File: src/rtl/fifo_stream_reader_pkg.sv
// Shared defaults and helpers for the synch_fifo stream reader and its skid buffer.
package fifo_pkg;

   localparam int FIFO_PTR_DEF   = 3;
   localparam int FIFO_WIDTH_DEF = 16;
   localparam int BUF_DEPTH_DEF  = 2;
   localparam int BUF_PTR        = $clog2(BUF_DEPTH_DEF);
   localparam int CNT_WIDTH      = 32;

   // Pointer width for a buffer of the given depth (at least one bit).
   function automatic int ptr_w(input int depth);
      return (depth > 1) ? $clog2(depth) : 1;
   endfunction

endpackage

File: src/rtl/fifo_stream_reader_skid.sv
// DEPTH-entry register skid buffer: push at wr_ptr, pop at rd_ptr, head and valid straight from flops.
module fifo_reader_skid
   import fifo_pkg::*;
#(
   parameter  int WIDTH = FIFO_WIDTH_DEF,
   parameter  int DEPTH = BUF_DEPTH_DEF,
   localparam int PW    = ptr_w(DEPTH)
) (
   input  logic             clk,
   input  logic             rst_n,
   input  logic             push_i,
   input  logic [WIDTH-1:0] push_data_i,
   input  logic             pop_i,
   output logic [PW:0]      cnt_o,
   output logic             valid_o,
   output logic [WIDTH-1:0] head_o
);

   logic [DEPTH-1:0][WIDTH-1:0] mem_q, mem_d;
   logic [PW-1:0]               wr_ptr_q, wr_ptr_d;
   logic [PW-1:0]               rd_ptr_q, rd_ptr_d;
   logic [PW:0]                 cnt_q, cnt_d;

   function automatic logic [PW-1:0] ptr_inc(input logic [PW-1:0] p);
      return (p == PW'(DEPTH - 1)) ? '0 : p + 1'b1;
   endfunction

   always_comb begin
      mem_d    = mem_q;
      wr_ptr_d = wr_ptr_q;
      rd_ptr_d = rd_ptr_q;
      cnt_d    = cnt_q;
      if (push_i) begin
         mem_d[wr_ptr_q] = push_data_i;
         wr_ptr_d        = ptr_inc(wr_ptr_q);
      end
      if (pop_i) begin
         rd_ptr_d = ptr_inc(rd_ptr_q);
      end
      // Simultaneous push and pop leaves the occupancy unchanged.
      case ({push_i, pop_i})
         2'b10:   cnt_d = cnt_q + 1'b1;
         2'b01:   cnt_d = cnt_q - 1'b1;
         default: cnt_d = cnt_q;
      endcase
   end

   always_ff @(posedge clk or negedge rst_n) begin
      if (!rst_n) begin
         mem_q    <= '0;
         wr_ptr_q <= '0;
         rd_ptr_q <= '0;
         cnt_q    <= '0;
      end else begin
         mem_q    <= mem_d;
         wr_ptr_q <= wr_ptr_d;
         rd_ptr_q <= rd_ptr_d;
         cnt_q    <= cnt_d;
      end
   end

   assign cnt_o   = cnt_q;
   assign valid_o = (cnt_q != '0);
   assign head_o  = mem_q[rd_ptr_q];

endmodule

File: src/rtl/fifo_stream_reader.sv
// Read-side master for synch_fifo: issues 1-cycle-latency reads and streams words out as valid/ready.
// Define FIFO_READER_CNT_EN to add the rd_count port counting words accepted downstream.
module fifo_stream_reader
   import fifo_pkg::*;
#(
   parameter int FIFO_PTR   = FIFO_PTR_DEF,
   parameter int FIFO_WIDTH = FIFO_WIDTH_DEF,
   parameter int BUF_DEPTH  = BUF_DEPTH_DEF
) (
   input  logic                  clk,
   input  logic                  rst_n,
   output logic                  fifo_read_en,
   input  logic [FIFO_WIDTH-1:0] fifo_read_data,
   input  logic                  fifo_empty,
   output logic                  out_valid,
   output logic [FIFO_WIDTH-1:0] out_data,
   input  logic                  out_ready
`ifdef FIFO_READER_CNT_EN
   ,
   output logic [CNT_WIDTH-1:0]  rd_count
`endif
);

   localparam int PW = ptr_w(BUF_DEPTH);

   if (!(BUF_DEPTH == 2 || BUF_DEPTH == 4) || BUF_DEPTH > (1 << FIFO_PTR)) begin : g_bad_cfg
      $error("fifo_stream_reader: BUF_DEPTH must be 2 or 4 and no deeper than the FIFO");
   end

   logic          rd_pending_q, rd_pending_d;
   logic          pop;
   logic [PW:0]   buf_cnt;
   logic [PW+1:0] occ;

   assign pop = out_valid & out_ready;

   // Count the in-flight word as occupied so the buffer can never overflow;
   // crediting this cycle's pop lets a full buffer keep streaming at 1 word/cycle.
   always_comb begin
      occ          = (PW+2)'(buf_cnt) + (PW+2)'(rd_pending_q) - (PW+2)'(pop);
      fifo_read_en = rst_n & ~fifo_empty & (occ < (PW+2)'(BUF_DEPTH));
      rd_pending_d = fifo_read_en;
   end

   always_ff @(posedge clk or negedge rst_n) begin
      if (!rst_n) rd_pending_q <= 1'b0;
      else        rd_pending_q <= rd_pending_d;
   end

   fifo_reader_skid #(
      .WIDTH (FIFO_WIDTH),
      .DEPTH (BUF_DEPTH)
   ) u_skid (
      .clk         (clk),
      .rst_n       (rst_n),
      .push_i      (rd_pending_q),
      .push_data_i (fifo_read_data),
      .pop_i       (pop),
      .cnt_o       (buf_cnt),
      .valid_o     (out_valid),
      .head_o      (out_data)
   );

`ifdef FIFO_READER_CNT_EN
   logic [CNT_WIDTH-1:0] rd_count_q, rd_count_d;

   always_comb begin
      rd_count_d = rd_count_q;
      if (pop) rd_count_d = rd_count_q + 1'b1;
   end

   always_ff @(posedge clk or negedge rst_n) begin
      if (!rst_n) rd_count_q <= '0;
      else        rd_count_q <= rd_count_d;
   end

   assign rd_count = rd_count_q;
`endif

endmodule

File: config.mk
export PLATFORM = ihp-sg13g2
export DESIGN_NAME = fifo_stream_reader
export DESIGN_NICKNAME = d
export VERILOG_FILES = /design/src/rtl/fifo_stream_reader_pkg.sv /design/src/rtl/fifo_stream_reader_skid.sv /design/src/rtl/fifo_stream_reader.sv
export SDC_FILE = /design/constraint.sdc
export NUM_CORES = 1
export LEC_CHECK = 0
export BUFFER_PORTS_ARGS = -buffer_cell sg13g2_buf_2
export CAP_MARGIN = 0
export CORE_UTILIZATION = 30
export DETAILED_ROUTE_END_ITERATION = 10
export PLACE_DENSITY = 0.58
export SETUP_SLACK_MARGIN = 0.02
export SKIP_CTS_REPAIR_TIMING = 1
export SLEW_MARGIN = 5
export SYNTH_ARGS = -nofsm -noshare
export SYNTH_HDL_FRONTEND = slang
export SYNTH_SLANG_ARGS = --single-unit
File: constraint.sdc
create_clock -name clk -period 1.5 [get_ports clk]
set_input_delay 0.375 -clock clk [delete_from_list [all_inputs] [get_ports clk]]
set_output_delay 0.375 -clock clk [all_outputs]
set_load 0.005 [all_outputs]
File: ihp-sg13g2_excerpts/config.mk
# Some lines of ihp-sg13g2/config.mk
# The design's config.mk overrides what is set with ?=.
export DONT_USE_CELLS += \
sg13g2_lgcp_1 \
sg13g2_sighold \
sg13g2_slgcp_1 \
sg13g2_dfrbp_2
export MIN_ROUTING_LAYER    ?= Metal2
export MAX_ROUTING_LAYER    ?= Metal5
File: ihp-sg13g2_excerpts/tech.lef
# Some lines of ihp-sg13g2/lef/sg13g2_tech.lef
LAYER Metal1
  TYPE ROUTING ;
  DIRECTION HORIZONTAL ;
  PITCH 0.42 ;
  WIDTH 0.16 ;
END Metal1
LAYER Metal2
  TYPE ROUTING ;
  DIRECTION VERTICAL ;
  PITCH 0.48 ;
  WIDTH 0.20 ;
END Metal2
LAYER Metal3
  TYPE ROUTING ;
  DIRECTION HORIZONTAL ;
  PITCH 0.42 ;
  WIDTH 0.20 ;
END Metal3
LAYER Metal4
  TYPE ROUTING ;
  DIRECTION VERTICAL ;
  PITCH 0.48 ;
  WIDTH 0.20 ;
END Metal4
LAYER Metal5
  TYPE ROUTING ;
  DIRECTION HORIZONTAL ;
  PITCH 0.42 ;
  WIDTH 0.20 ;
END Metal5
# Some lines of ihp-sg13g2/lef/sg13g2_stdcell.lef
SITE CoreSite
  CLASS CORE ;
  SIZE 0.48 BY 3.78 ;
END CoreSite
File: ihp-sg13g2_excerpts/setRC.tcl
# Some lines of ihp-sg13g2/setRC.tcl
# kohm/um and pF/um, for estimates until the routed wires are extracted.
set_layer_rc -layer Metal2 -resistance 2.53519E-03 -capacitance 1.69121E-04
set_layer_rc -layer Metal3 -resistance 1.54329E-03 -capacitance 1.82832E-04
set_layer_rc -layer Metal4 -resistance 6.31424E-04 -capacitance 1.66454E-04
set_layer_rc -layer Metal5 -resistance 6.84051E-04 -capacitance 8.57431E-05
set_wire_rc -signal -resistance 2.07259E-03 -capacitance 1.73072E-04
set_wire_rc -clock -resistance 2.48603E-03 -capacitance 1.44812E-04
File: ihp-sg13g2_excerpts/cells.lib
/* An excerpt, not the whole library; the values are those that the flow read. It holds, for a
   selection of cell families, the type with the most instances after synthesis (run 1). It also
   covers part of the worst setup path after layout (run 1). Delay tables are given for some arcs of
   that path. Of an arc's conditions, only those that set its delay on the path are kept. Further
   tables are examples, with their first few index points only. Everything else is left out. */
/* ihp-sg13g2/lib/sg13g2_stdcell_typ_1p20V_25C.lib */
library (sg13g2_stdcell_typ_1p20V_25C) {
  delay_model : table_lookup;
  capacitive_load_unit (1,pf);
  leakage_power_unit : "1pW";
  time_unit : "1ns";
  voltage_unit : "1V";
  nom_temperature : 25;
  nom_voltage : 1.2;
  operating_conditions (sg13g2_stdcell_typ_1p20V_25C) {
    process : 1;
    temperature : 25;
    voltage : 1.2;
  }
  power_lut_template (POWER_7x7ds1) {
    variable_1 : input_transition_time;
    variable_2 : total_output_net_capacitance;
  }
  lu_table_template (TIMING_DELAY_7x7ds1) {
    variable_1 : input_net_transition;
    variable_2 : total_output_net_capacitance;
  }
  power_lut_template (passive_POWER_7x1ds1) {
    variable_1 : input_transition_time;
  }
  cell (sg13g2_buf_2) {
    area : 9.072;
    pin (X) {
      direction : "output";
      function : "A";
      timing () {
        related_pin : "A";
        timing_sense : positive_unate;
        timing_type : combinational;
        cell_fall (TIMING_DELAY_7x7ds1) {
          index_1 ("0.0186, 0.0966, 0.174, 0.3294, 0.6408, 1.263, 2.5074");
          index_2 ("0.001, 0.0468, 0.078, 0.1296, 0.216, 0.36, 0.6");
          values ( \
            "0.0610477, 0.122568, 0.157706, 0.215185, 0.311077, 0.470558, 0.736255", \
            "0.0973287, 0.160149, 0.195372, 0.252816, 0.348678, 0.508213, 0.773823", \
            "0.121182, 0.185907, 0.221283, 0.278717, 0.374545, 0.533945, 0.799671", \
            "0.154834, 0.224317, 0.259635, 0.317004, 0.4127, 0.572011, 0.837483", \
            "0.200369, 0.278554, 0.314848, 0.371552, 0.466412, 0.625818, 0.890958", \
            "0.25536, 0.348347, 0.386094, 0.442896, 0.537948, 0.696205, 0.961124", \
            "0.323575, 0.436744, 0.478766, 0.539276, 0.635419, 0.794093, 1.05872" \
          );
        }
      }
    }
    pin (A) {
      direction : "input";
      capacitance : 0.00261926;
      rise_capacitance : 0.002663;
      fall_capacitance : 0.00257552;
    }
  }
  cell (sg13g2_dfrbpq_1) {
    area : 48.9888;
    cell_leakage_power : 510.516;
    pin (Q) {
      direction : "output";
      function : "IQ";
      timing () {
        related_pin : "CLK";
        timing_sense : non_unate;
        timing_type : rising_edge;
        cell_rise (TIMING_DELAY_7x7ds1) {
          index_1 ("0.0186, 0.0966, 0.174, 0.3294, 0.6408, 1.263, 2.5074");
          index_2 ("0.001, 0.0234, 0.039, 0.0648, 0.108, 0.18, 0.3");
          values ( \
            "0.156312, 0.221556, 0.264872, 0.336742, 0.456284, 0.655461, 0.98727", \
            "0.193883, 0.259702, 0.303134, 0.374646, 0.494267, 0.693571, 1.02603", \
            "0.219552, 0.28525, 0.328671, 0.400172, 0.519756, 0.718981, 1.05283", \
            "0.258003, 0.323679, 0.367198, 0.438686, 0.558207, 0.75734, 1.0894", \
            "0.313349, 0.378983, 0.422406, 0.494019, 0.613563, 0.812697, 1.14462", \
            "0.389671, 0.455303, 0.498808, 0.570266, 0.689911, 0.889149, 1.22102", \
            "0.492522, 0.55849, 0.601935, 0.673454, 0.793027, 0.992345, 1.32417" \
          );
        }
      }
    }
    pin (CLK) {
      direction : "input";
      capacitance : 0.00276968;
      rise_capacitance : 0.00296935;
      fall_capacitance : 0.00253673;
      internal_power () {
        rise_power (passive_POWER_7x1ds1) {
          index_1 ("0.0186, 0.0966");
          values ( \
            "0.0110468, 0.0106605" \
          );
        }
      }
    }
    pin (D) {
      direction : "input";
      capacitance : 0.00141962;
      rise_capacitance : 0.00140953;
      fall_capacitance : 0.00142972;
    }
    pin (RESET_B) {
      direction : "input";
      capacitance : 0.00508666;
      rise_capacitance : 0.00509659;
      fall_capacitance : 0.00507838;
    }
    ff (IQ,IQN) {
      clear : "RESET_B'";
      clocked_on : "CLK";
      next_state : "D";
    }
  }
  cell (sg13g2_mux2_1) {
    area : 18.144;
    cell_leakage_power : 246.339;
    pin (X) {
      direction : "output";
      function : "(!S*A0)+(S*A1)";
      timing () {
        related_pin : "S";
        timing_sense : negative_unate;
        timing_type : combinational;
        when : "(A0 * !A1)";
        cell_fall (TIMING_DELAY_7x7ds1) {
          index_1 ("0.0186, 0.0966, 0.174, 0.3294, 0.6408, 1.263, 2.5074");
          index_2 ("0.001, 0.0234, 0.039, 0.0648, 0.108, 0.18, 0.3");
          values ( \
            "0.138607, 0.204684, 0.240811, 0.299048, 0.395457, 0.555442, 0.821987", \
            "0.171992, 0.237997, 0.274246, 0.332492, 0.428918, 0.58914, 0.855724", \
            "0.193266, 0.259153, 0.295551, 0.353757, 0.450214, 0.610351, 0.876965", \
            "0.223782, 0.289763, 0.326061, 0.384371, 0.480781, 0.640974, 0.90745", \
            "0.268417, 0.334422, 0.370815, 0.429111, 0.525507, 0.685743, 0.952196", \
            "0.330238, 0.396961, 0.433315, 0.491585, 0.588106, 0.748273, 1.01484", \
            "0.412935, 0.481315, 0.517845, 0.576458, 0.672935, 0.833431, 1.0999" \
          );
        }
      }
      internal_power () {
        related_pin : "S";
        rise_power (POWER_7x7ds1) {
          index_1 ("0.0186, 0.0966");
          index_2 ("0.001, 0.0234, 0.039");
          values ( \
            "0.00907677, 0.00945737, 0.00948487", \
            "0.00898543, 0.00934673, 0.00940513" \
          );
        }
      }
    }
    pin (A0) {
      direction : "input";
      capacitance : 0.00278055;
      rise_capacitance : 0.00282301;
      fall_capacitance : 0.00273808;
    }
    pin (A1) {
      direction : "input";
      capacitance : 0.00288461;
      rise_capacitance : 0.0029269;
      fall_capacitance : 0.00284232;
    }
    pin (S) {
      direction : "input";
      capacitance : 0.00505031;
      rise_capacitance : 0.00509659;
      fall_capacitance : 0.00500403;
    }
  }
  cell (sg13g2_nand2b_1) {
    area : 9.072;
    cell_leakage_power : 128.618;
    pin (Y) {
      direction : "output";
      function : "!(!A_N*B)";
    }
    pin (A_N) {
      direction : "input";
      capacitance : 0.00224218;
      rise_capacitance : 0.0022721;
      fall_capacitance : 0.00221226;
    }
    pin (B) {
      direction : "input";
      capacitance : 0.00302537;
      rise_capacitance : 0.00314371;
      fall_capacitance : 0.00290704;
    }
  }
}
======== The excerpt's cells in the synthesized netlist (run 1) ========
instances and area
  cell                           count  area (um^2)
  mux2_1                         43     780.2
  dfrbpq_1                       37     1812.6
  nand2b_1                       4      36.3
  types not in the excerpt (13)  24     382.8
  total                          108    3011.9

======== Cell delays on the worst setup path of the routed design (run 1) ========
Extracted parasitics: loads include the wires, and delays are computed at the effective capacitance, not at the whole load.
start of the path
  path type ............................... reg2out
  launch clock arrival .................... 0.2253 ns
arc by arc
  cell      arc     transitions  wire delay to the input (ns)  input slew (ns)  output load (pF)  cell delay (ns)  output arrival (ns)
  dfrbpq_1  CLK->Q  rise->rise   0.0000                        0.0424           0.0386            0.2749           0.5002
  buf_2     A->X    rise->rise   0.0005                        0.1615           0.0640            0.2097           0.7104
  mux2_1    S->X    rise->fall   0.0008                        0.1373           0.0054            0.1962           0.9073
  buf_2     A->X    fall->fall   0.0000                        0.0410           0.0092            0.0825           0.9898
end of the path
  data arrival time ....................... 0.9900 ns
  required time ........................... 1.1250 ns
  setup slack ............................. 0.1350 ns

==> impl_summary.md, run 1 <==
Detailed routing
The first routing iteration left 23 violations. After detailed routing, the number of remaining DRC violations is 0. In this run the remaining antenna-violating nets after routing total 0.

Summed over all layers, the routed wires come to between 5000 and 6000 um. In the routed layout, each cell is associated on average with a via count of 5.95. After detailed routing, the Metal4 layer carries 8 um of wire.

The count of vias placed by the detailed router is 970. The first-pass iteration count of the detailed router is 2. The wire length on Metal3 is 2230 um. The routed length per placed instance is 31.2 um. The post-route Metal2 wirelength is 2860 um.

Logic synthesis
The most used flip-flop cell after synthesis is dfrbpq_1. The number of nets handed over by synthesis was 128. The leading area contributor after synthesis is dfrbpq_1. Counting instances in the post-synthesis netlist gives the leading cell types as mux2_1, dfrbpq_1, mux2_2. The post-synthesis instance total is 108. The share of the Yosys chip area taken by registers is 60.2%. Dividing the synthesized area by the synthesized cell count gives 27.9 um2. Sorting the synthesized cells by area gives the leading types as dfrbpq_1, mux2_1, mux2_2. In this run, distinct cell masters in the synthesized netlist total 16.

The share of synthesized area in the top cell type comes to 60.2%. After synthesis the cells add up to 3010 um2. For this run, the number of Yosys warnings is 1. The synthesized flop and latch total is 37.

The leading cell type by number of instances after synthesis is mux2_1.

Timing
The worst pin sits at a relative slew slack of between 80 and 90%. The count of pins over their slew limit was 0. For this run, the top clock speed supported by timing is 733 MHz. Setup repair after global routing left no endpoint under its margin. In the final timing run, aggregate negative setup slack is 0 ps. The max-fanout violation count came to 0. The tightest hold margin is 300 ps. Across the routed clock network, the largest skew measured is 4.47 ps. The final-report hold violation count came to 0.

The minimum setup slack in the final design is between 100 and 150 ps. Setup violations remaining at the end of the flow were counted as 0. At the pin with the least slew margin, the transition time is approximately 270 ps. For the finished layout, the period the worst path requires is 1360 ps. The final worst-path cycle share is approximately nine tenths.

Pwr
In this run switching power makes up 20.2% of total power. The internal power is between 2000 and 3000 uW. Summed over all nets, the switching power comes to 722 uW. Dividing total power by cell area gives a power density of 1040 nW/um2. In this run, the clock network consumes 12.8% of the power. The maximum vdd ir drop is 5.63 mV. The sequential share of power is 59.6%. The share of total power dissipated in combinational logic is between 20% and 30%.

The analysis attributes to cell leakage a power of 0.418 uW.

Place
The number of port buffers is 37. The placed wire-length estimate is 3880 um. The final estimated routing congestion in global placement is 0.468. OpenSTA, run right after detailed placement, puts the worst setup slack at approximately 300 ps.

Die
The site row count is 26. The initial core utilization is around 30%. The die covers 18300 um2. The number of tap cells inserted is 0. The number of top-level design ports is 38.

The area inside the core boundary is approximately 9800 um2. In this run the horizontal extent of the chip is between 100 and 150 um. From bottom edge to top edge, the die measures roughly 140 um.

Finish
The number of antenna diodes in the final layout is 0. The share of final-layout standard cells stronger than drive strength 1 is 33.7%. Cells fill 35.2% of the core in the end. The number of inserted filler cells in the final layout is 620. The area growth from synthesis to layout is 14.7%. The final net count is around 180.

Worst setup path
The data required time at the worst endpoint is approximately 1100 ps. The highest fanout seen on the critical path is 8. The arrival time of the worst setup path is 990 ps. The signal on the critical path passes through buf_2, mux2_1, buf_2. The category of the worst setup path capture point is a primary output. The type of the worst setup path is reg2out. The worst setup path is launched from a flop. The most numerous cell type found on the critical path is buf_2. The slowest stage of the critical path is the dfrbpq_1 cell. The longest individual stage delay on the worst path is 270 ps.

GRT
Global routing used under 10% of the available tracks across all layers. After global routing the overflow that remains totals 0. The number of global-route vias before repair is between 1000 and 1500. Entering global routing, the biggest net connects 9 pins. The number of antenna violations at the first check in global routing is 0. The global-route wire length before repair is around 7900 um.

Clocking
The clock transition at the registers of the reported paths is 40 ps. CTS built an H-tree with a depth of 3. The total CTS buffers is 9.

The clock sink count is 37. The TritonCTS clock tree is done. In this run the clock root is driven by a buf_4. The number of buffers between clock root and the deepest sink is 2.

The clock latency on the worst-skew pair is about 230 ps.

Run status
The run finished with clean final reports.

Run
The count of maximum capacitance violations is 0.

Worst hold path
The class of the worst hold path is reg2reg.
[critical path: cells and delay by family (launching register included)]
kind,cells,cell delay (ps)
buffers and inverters,2,290
flip-flops,1,270
multiplexers,1,200
[cells by family after synthesis]
kind of cell           count (synthesis)  synth area share [%]
buffers and inverters                  5                  4.04
flip-flops                            37                  60.2
AO/OA/AOI/OAI                          2                 0.723
XOR/XNOR                               3                  1.45
AND/OR/NAND/NOR                       12                  3.73
multiplexers                          49                  29.9
[metrics by stage]
stage	power, uW	instances	area [um2]
after floorplan	2780	108	3010
after global placement	3120	151	3310
after detailed placement	3150	151	3310
after CTS	3620	163	3450
after global routing	3780	163	3450
final	3580	163	3450
[layer usage]
| layer | vias up | GRT usage [%] | part of all wire, % |
|---|---|---|---|
| Metal1 | 516 | - | - |
| Metal2 | 452 | 10.9 | 56 |
| Metal3 | 2 | 6.41 | 44 |
| Metal4 | 0 | 0 | 0.16 |
| Metal5 | - | 0 | 0 |
[cells in the final DEF, fill, tap and decap left out, drive strengths merged]
cell type and count:
a21o 1, a21oi 1, and3 1, buf 57, dfrbpq 37, inv 3
mux2 49, nand2 4, nand2b 4, nor2b 1, or2 2, xnor2 2
xor2 1
[state kept, by name, indices dropped and copies added (netlist names)]
name	count
u_skid.cnt_o	2
u_skid.mem_q	32
u_skid.wr_ptr_q	1
u_skid.rd_ptr_q	1
rd_pending_q	1
[layout make-up]
class | instances | area [um2] | area share, %
Clock buffer | 9 | 131 | 3.78
Clock inverter | 3 | 16.3 | 0.473
Multi-Input combinational cell | 66 | 1080 | 31.2
Sequential cell | 37 | 1810 | 52.5
Timing Repair Buffer | 48 | 417 | 12.1
[worst paths after layout]
path / startpoint / end / slack (ps) / cells after the start
worst max-delay path: u_skid.rd_ptr_q / out_data[7] / 140 / 3
worst min-delay path: u_skid.wr_ptr_q / u_skid.wr_ptr_q / 300 / 1
worst max register to register: rd_pending_q / u_skid.mem_q[5] / 480 / 3
worst min register to register: u_skid.wr_ptr_q / u_skid.wr_ptr_q / 300 / 1
max in group asynchronous: rst_n / u_skid.mem_q[2] / 610 / 3
min in group asynchronous: rst_n / rd_pending_q / 350 / 1
[power by group through the flow]
| stage | logic, uW | registers, uW | clock network (uW) |
|---|---|---|---|
| 6_report | 989 | 2130 | 458 |
| 3_3_place_gp | 996 | 2130 | 0 |
| 2_1_floorplan | 700 | 2080 | 0 |
| 5_1_grt | 1080 | 2180 | 517 |
| 4_1_cts | 1010 | 2140 | 470 |
| 3_5_place_dp | 997 | 2160 | 0 |
No activity file was read; power rests on OpenSTA's default activity.
==> run 2, diff against run 1 <==
Settings changed: CORE_ASPECT_RATIO from default to 1.1.
==> run 2 against run 1 <==
  * Clock-buffer cell count did not move
  * Routed wire length fell by 2.2%
  * Register-to-register slack barely moved
  * Clock skew barely moved
  * Maximum frequency rose by 1.5%
  * Total power fell by 0.36%
  * Sequential share of layout area fell by 0.14 points
  * Setup slack improved by 20 ps
  * Final cell count rose by 0.61%
  * Sequential power barely moved
  * Highest routed layer unchanged
==> impl_summary.md, run 2 (synthesized netlist as in run 1, its figures left out) <==
Timing
The final-report setup violation count is 0 (unchanged). The count of pins over their slew limit is 0 (unchanged). The remaining max-slew budget at the tightest pin came to 91.0% (was 89.4%). The final worst-path cycle share is 89.6% (was 91.0%). The final-report hold violation count is 0 (unchanged). The actual transition at the worst max-transition pin was 225 ps (was 267 ps). The total negative slack for setup checks was 0 ps (unchanged). RSZ-0062 raised after global routing: false (unchanged). The final critical delay including setup and external delays is 1340 ps (was 1360 ps). The maximum clock frequency came to 744 MHz (was 733 MHz). The tightest hold margin came to 305 ps (was 300 ps).

The max-fanout violation count is 0 (unchanged). The final setup skew is 4.04 ps (was 4.47 ps).

Detailed routing
The first-iteration detailed-routing DRC count is 49 (was 23). The average vias per placed instance came to 6.06 (was 5.95). The count of antenna-violating nets left after detailed routing was 0 (unchanged).

The first-pass iteration count of the detailed router came to 4 (was 2). The total wirelength of the detailed-routed design is 4980 um (was 5090 um). The count of vias placed by the detailed router was 994 (was 970). The detailed-routed wire length on Metal4 is 66 um (was 8 um).

The DRC violation count after routing is 0 (unchanged). The wire length on Metal3 is 2160 um (was 2230 um). The post-route Metal2 wirelength is 2760 um (was 2860 um). The routed length per placed instance is 30.4 um (was 31.2 um).

Run status
Run status: finished clean (unchanged).

Clocking
The clock sink count is 37 (unchanged). The total CTS buffers came to 9 (unchanged). The H-tree depth reported by CTS is 3 (unchanged). The TritonCTS clock tree is done (unchanged). The library cell used as clock root buffer was buf_4 (unchanged). The clock transition at the registers of the reported paths was 40 ps (about the same). The clock latency on the worst-skew pair came to 230 ps (about the same). The number of buffers between clock root and the deepest sink came to 2 (unchanged).

Die
The area inside the core boundary is 9700 um2 (was 9810 um2). The number of top-level design ports is 38 (unchanged). The overall die area is 18300 um2 (about the same).

The number of tap cells inserted is 0 (unchanged). The site row count came to 27 (was 26). The horizontal die dimension is 131 um (was 135 um). The floorplan die height was 140 um (was 135 um). The initial core utilization is 31.1% (was 30.7%).

GRT
The Metal4 track demand over resource in global routing was 0% (unchanged). The sum of overflow across all layers after global routing is 0 (unchanged). The number of global-route vias before repair is 1134 (was 1130). The number of antenna violations at the first check in global routing was 0 (unchanged). The global-route wire length before repair is 7700 um (was 7880 um). The global-route track usage on Metal3 came to 6.09% (was 6.41%). The global routing usage summed across all routing layers is 4.04% (was 4.20%). The maximum number of pins on one net before global-route repair is 9 (unchanged). The busiest metal layer after global routing is Metal2 (unchanged). The Metal2 track demand over resource is 10.7% (was 10.9%).

Finish
The diode insertion count for antenna repair is 0 (unchanged). The number of flip-flops in the largest register is 32 (unchanged). The register area came to 1810 um2 (unchanged). The end-of-flow core utilization is 35.7% (was 35.2%). The final net count is 183 (was 182). Most used cells in the layout excluding fill and tap cells: mux2_1, buf_2, dfrbpq_1 (unchanged). The share of final-layout standard cells stronger than drive strength 1 is 34.1% (was 33.7%).

The multi-input logic area came to 1080 um2 (unchanged). The area growth from synthesis to layout is 15.0% (was 14.7%). The most flop-heavy register is u_skid.mem_q (unchanged).

The number of inserted filler cells in the final layout is 624 (was 620). The leading cell type in the layout, fill and taps excluded was mux2_1 (unchanged).

Worst setup path
The highest-delay cell along the critical path is dfrbpq_1 (unchanged). The longest individual stage delay on the worst path is 270 ps (about the same). The setup slack of the worst register-to-register path is 480 ps (about the same). The highest fanout seen on the critical path was 6 (was 8). The type of the worst setup path is reg2out (unchanged). Cells along the critical path: buf_1, mux2_1, buf_2 (was buf_2, mux2_1, buf_2). The data required time at the worst endpoint came to 1120 ps (about the same).

The category of the worst setup path capture point is a primary output (unchanged). The kind of start point of the critical path is a flop (unchanged). The arrival time of the worst setup path came to 970 ps (was 990 ps).

Run
The count of maximum capacitance violations came to 0 (unchanged).

Place
The final estimated routing congestion in global placement came to 0.514 (was 0.468). The placed wire-length estimate is 3810 um (was 3880 um). The number of port buffers came to 37 (unchanged).

Pwr
The ratio of total power to cell area is 1030 nW/um2 (was 1040 nW/um2). The maximum vdd ir drop is 4.39 mV (was 5.63 mV). The final total power is 3570 uW (was 3580 uW). The total leakage power came to 0.407 uW (was 0.418 uW).

Worst hold path
The class of the worst hold path is reg2reg (unchanged).
run 2: cell count changes in the layout (fill, tap and decap cells not counted), sizes merged:
cell / previous run / this run
buf: 57 / 58
run 2: final cells by class:
| type | instances | share of cell area (%) |
|---|---|---|
| flip-flops and latches | 37 | 52.3 |
| clock inverters | 3 | 0.471 |
| multi-input cells | 66 | 31.1 |
| repair buffers | 49 | 12.3 |
| clock buffers | 9 | 3.77 |
run 2: path summary, 6_finish.rpt:
check,startpoint,end,depth (start not counted)
worst max-delay path,u_skid.rd_ptr_q,out_data[15],3
worst min-delay path,u_skid.wr_ptr_q,u_skid.wr_ptr_q,1
worst max register to register,rd_pending_q,u_skid.mem_q[1],3
worst min register to register,u_skid.wr_ptr_q,u_skid.wr_ptr_q,1
max in group asynchronous,rst_n,u_skid.mem_q[0],3
min in group asynchronous,rst_n,u_skid.mem_q[25],2
run 2: worst max-delay path: cells and delay by family, from the launching register on:
kind     cells  cell delay (ps)
buf+inv      2              280
flops        1              270
mux          1              200
run 2: metal layers:
layer   share of wire (%)  up-vias
Metal5                  0        -
Metal4                1.3        0
Metal3                 43       10
Metal2                 55      460
Metal1                  -      524
run 2: report_power, final:
| part | switching [uW] | internal, uW | total, uW |
|---|---|---|---|
| sequential | 172 | 1960 | 2130 |
| clock | 222 | 225 | 448 |
| combinational | 315 | 669 | 984 |
| total | 709 | 2860 | 3570 |
run 2: through the flow:
step                instances  instance area [um2]  worst slack, ps
global route              164                 3460             65.9
global placement          152                 3320              334
floorplan                 108                 3010              506
CTS                       164                 3460              122
finish                    164                 3460              155
detailed placement        152                 3320              308
==> run 3, diff against run 2 <==
Settings changed: PLACE_DENSITY 0.58 to default.
==> run 3 against run 2 <==
  * Combinational power about the same
  * Critical path depth unchanged
  * Highest routed layer unchanged
  * First-iteration DRC count increased by 37%
  * Die area is the same
  * Core utilization fell by 0.11 points
  * Routed wire length down 0.92%
  * Setup slack got worse by 36 ps
  * Clock skew fell by 2.2 ps
  * Clock power about the same
  * Clock-buffer cell count unchanged
  * Critical path type unchanged
  * Worst hold slack worse by 0.90 ps
  * Total power shrank 0.21%
==> impl_summary.md, run 3 (synthesized netlist as in run 1, its figures left out) <==
Worst hold path
The class of the worst hold path is reg2reg (unchanged).

Finish
The area growth from synthesis to layout came to 14.6% (was 15.0%). The final instance count without filler cells is 163 (was 164). The most flop-heavy register is u_skid.mem_q (unchanged). The final design area excluding fillers is 3450 um2 (was 3460 um2). The leading cell type in the layout, fill and taps excluded is mux2_1 (unchanged).

The final net count was 182 (was 183). The number of flip-flops in the largest register is 32 (unchanged). The number of inserted filler cells in the final layout is 597 (was 624).

The share of final-layout standard cells stronger than drive strength 1 is 33.1% (was 34.1%). Most used cells in the layout excluding fill and tap cells: mux2_1, buf_2, dfrbpq_1 (unchanged). The diode insertion count for antenna repair is 0 (unchanged).

Place
The worst setup slack before clock tree synthesis was 288 ps (was 308 ps). The placed wire-length estimate was 3840 um (was 3810 um). The number of port buffers came to 37 (unchanged). The final estimated routing congestion in global placement is 0.486 (was 0.514).

The post-place instance area was 3310 um2 (was 3320 um2). The number of placed instances with taps included is 151 (was 152).

Detailed routing
The post-route Metal2 wirelength came to 2900 um (was 2760 um). The count of antenna-violating nets left after detailed routing is 0 (unchanged). The average vias per placed instance is 5.80 (was 6.06). The routed length per placed instance was 30.3 um (was 30.4 um). The first-iteration detailed-routing DRC count is 67 (was 49). The wire length on Metal3 is 2010 um (was 2160 um). The count of vias placed by the detailed router is 945 (was 994). The detailed-routed wire length on Metal4 is 31 um (was 66 um). The DRC violation count after routing came to 0 (unchanged). The first-pass iteration count of the detailed router came to 4 (unchanged). The total wirelength of the detailed-routed design is 4940 um (was 4980 um).

Clocking
The clock latency on the worst-skew pair is 220 ps (was 230 ps). The clock transition at the registers of the reported paths is 40 ps (about the same). The number of buffers between clock root and the deepest sink came to 2 (unchanged).

The H-tree depth reported by CTS is 3 (unchanged). The total CTS buffers came to 9 (unchanged). The TritonCTS clock tree is done (unchanged). The clock sink count is 37 (unchanged). The library cell used as clock root buffer is buf_4 (unchanged).

Worst setup path
The data required time at the worst endpoint is 1120 ps (about the same). The arrival time of the worst setup path is 1010 ps (was 970 ps). The highest fanout seen on the critical path is 8 (was 6). The category of the worst setup path capture point is a primary output (unchanged). The type of the worst setup path is reg2out (unchanged). The kind of start point of the critical path is a flop (unchanged).

Run status
Run status: finished clean (unchanged).

GRT
The number of global-route vias before repair is 1106 (was 1134). The number of antenna violations at the first check in global routing is 0 (unchanged). The maximum number of pins on one net before global-route repair is 9 (unchanged). The global routing usage summed across all routing layers is 3.99% (was 4.04%).

The global-route wire length before repair came to 7540 um (was 7700 um). The sum of overflow across all layers after global routing is 0 (unchanged).

Timing
The final-report hold violation count is 0 (unchanged). The final critical delay including setup and external delays is 1380 ps (was 1340 ps). The minimum setup slack in the final design is 119 ps (was 155 ps). The max-fanout violation count is 0 (unchanged).

The final worst-path cycle share is 92.0% (was 89.6%). The maximum clock frequency is 724 MHz (was 744 MHz). The final setup skew was 1.81 ps (was 4.04 ps).

The tightest hold margin is 304 ps (was 305 ps). RSZ-0062 raised after global routing: false (unchanged). The remaining max-slew budget at the tightest pin is 90.0% (was 91.0%).

The total negative slack for setup checks is 0 ps (unchanged). The final-report setup violation count was 0 (unchanged). The actual transition at the worst max-transition pin was 250 ps (was 225 ps). The count of pins over their slew limit came to 0 (unchanged).

Die
The initial core utilization is 31.1% (unchanged). The site row count is 27 (unchanged). The number of top-level design ports is 38 (unchanged). The floorplan die height is 140 um (unchanged). The horizontal die dimension is 131 um (unchanged).

The overall die area is 18300 um2 (unchanged). The area inside the core boundary came to 9700 um2 (unchanged). The number of tap cells inserted is 0 (unchanged).

Pwr
The total leakage power was 0.413 uW (was 0.407 uW). The ratio of total power to cell area is 1030 nW/um2 (about the same). The maximum vdd ir drop is 3.74 mV (was 4.39 mV).

Run
The count of maximum capacitance violations is 0 (unchanged).
run 3: cell types whose count changed in the layout (fill, tap and decap cells not counted), sizes merged:
cell,before,now
buf,58,57
run 3: cell type report:
class / count / area (um2) / area share, %
clock buffer: 9 / 131 / 3.78
timing repair buffer: 48 / 415 / 12.0
multi-input combinational: 66 / 1080 / 31.2
sequential: 37 / 1810 / 52.5
clock inverter: 3 / 16.3 / 0.473
run 3: final timing paths:
| kind | start | to | slack (ps) | depth (start not counted) |
|---|---|---|---|---|
| worst max register to register | rd_pending_q | u_skid.mem_q[2] | 480 | 3 |
| max in group asynchronous | rst_n | u_skid.mem_q[9] | 600 | 3 |
| worst min register to register | u_skid.wr_ptr_q | u_skid.wr_ptr_q | 300 | 1 |
| worst min-delay path | u_skid.wr_ptr_q | u_skid.wr_ptr_q | 300 | 1 |
| min in group asynchronous | rst_n | u_skid.mem_q[17] | 370 | 1 |
| worst max-delay path | u_skid.rd_ptr_q | out_data[0] | 120 | 3 |
run 3: worst max-delay path: stages (launching register included):
cell	delay (ps)
dfrbpq_1	230
buf_1	250
mux2_1	220
buf_2	80
run 3: routing by layer:
| layer | vias up | part of all wire [%] | track usage [%] |
|---|---|---|---|
| Metal3 | 7 | 41 | 5.59 |
| Metal4 | 0 | 0.63 | 0 |
| Metal5 | - | 0 | 0 |
| Metal1 | 521 | - | - |
| Metal2 | 417 | 59 | 11.2 |
run 3: power by group:
group          internal, uW  switching, uW
clock                   225            219
combinational           667            318
sequential             1960            166
total                  2850            703
run 3: per-stage QoR:
step                util (%)  power, uW
floorplan                  -       2780
global placement        34.1       3130
detailed placement      34.1       3160
CTS                     35.6       3610
global route            35.6       3760
finish                  35.6       3560
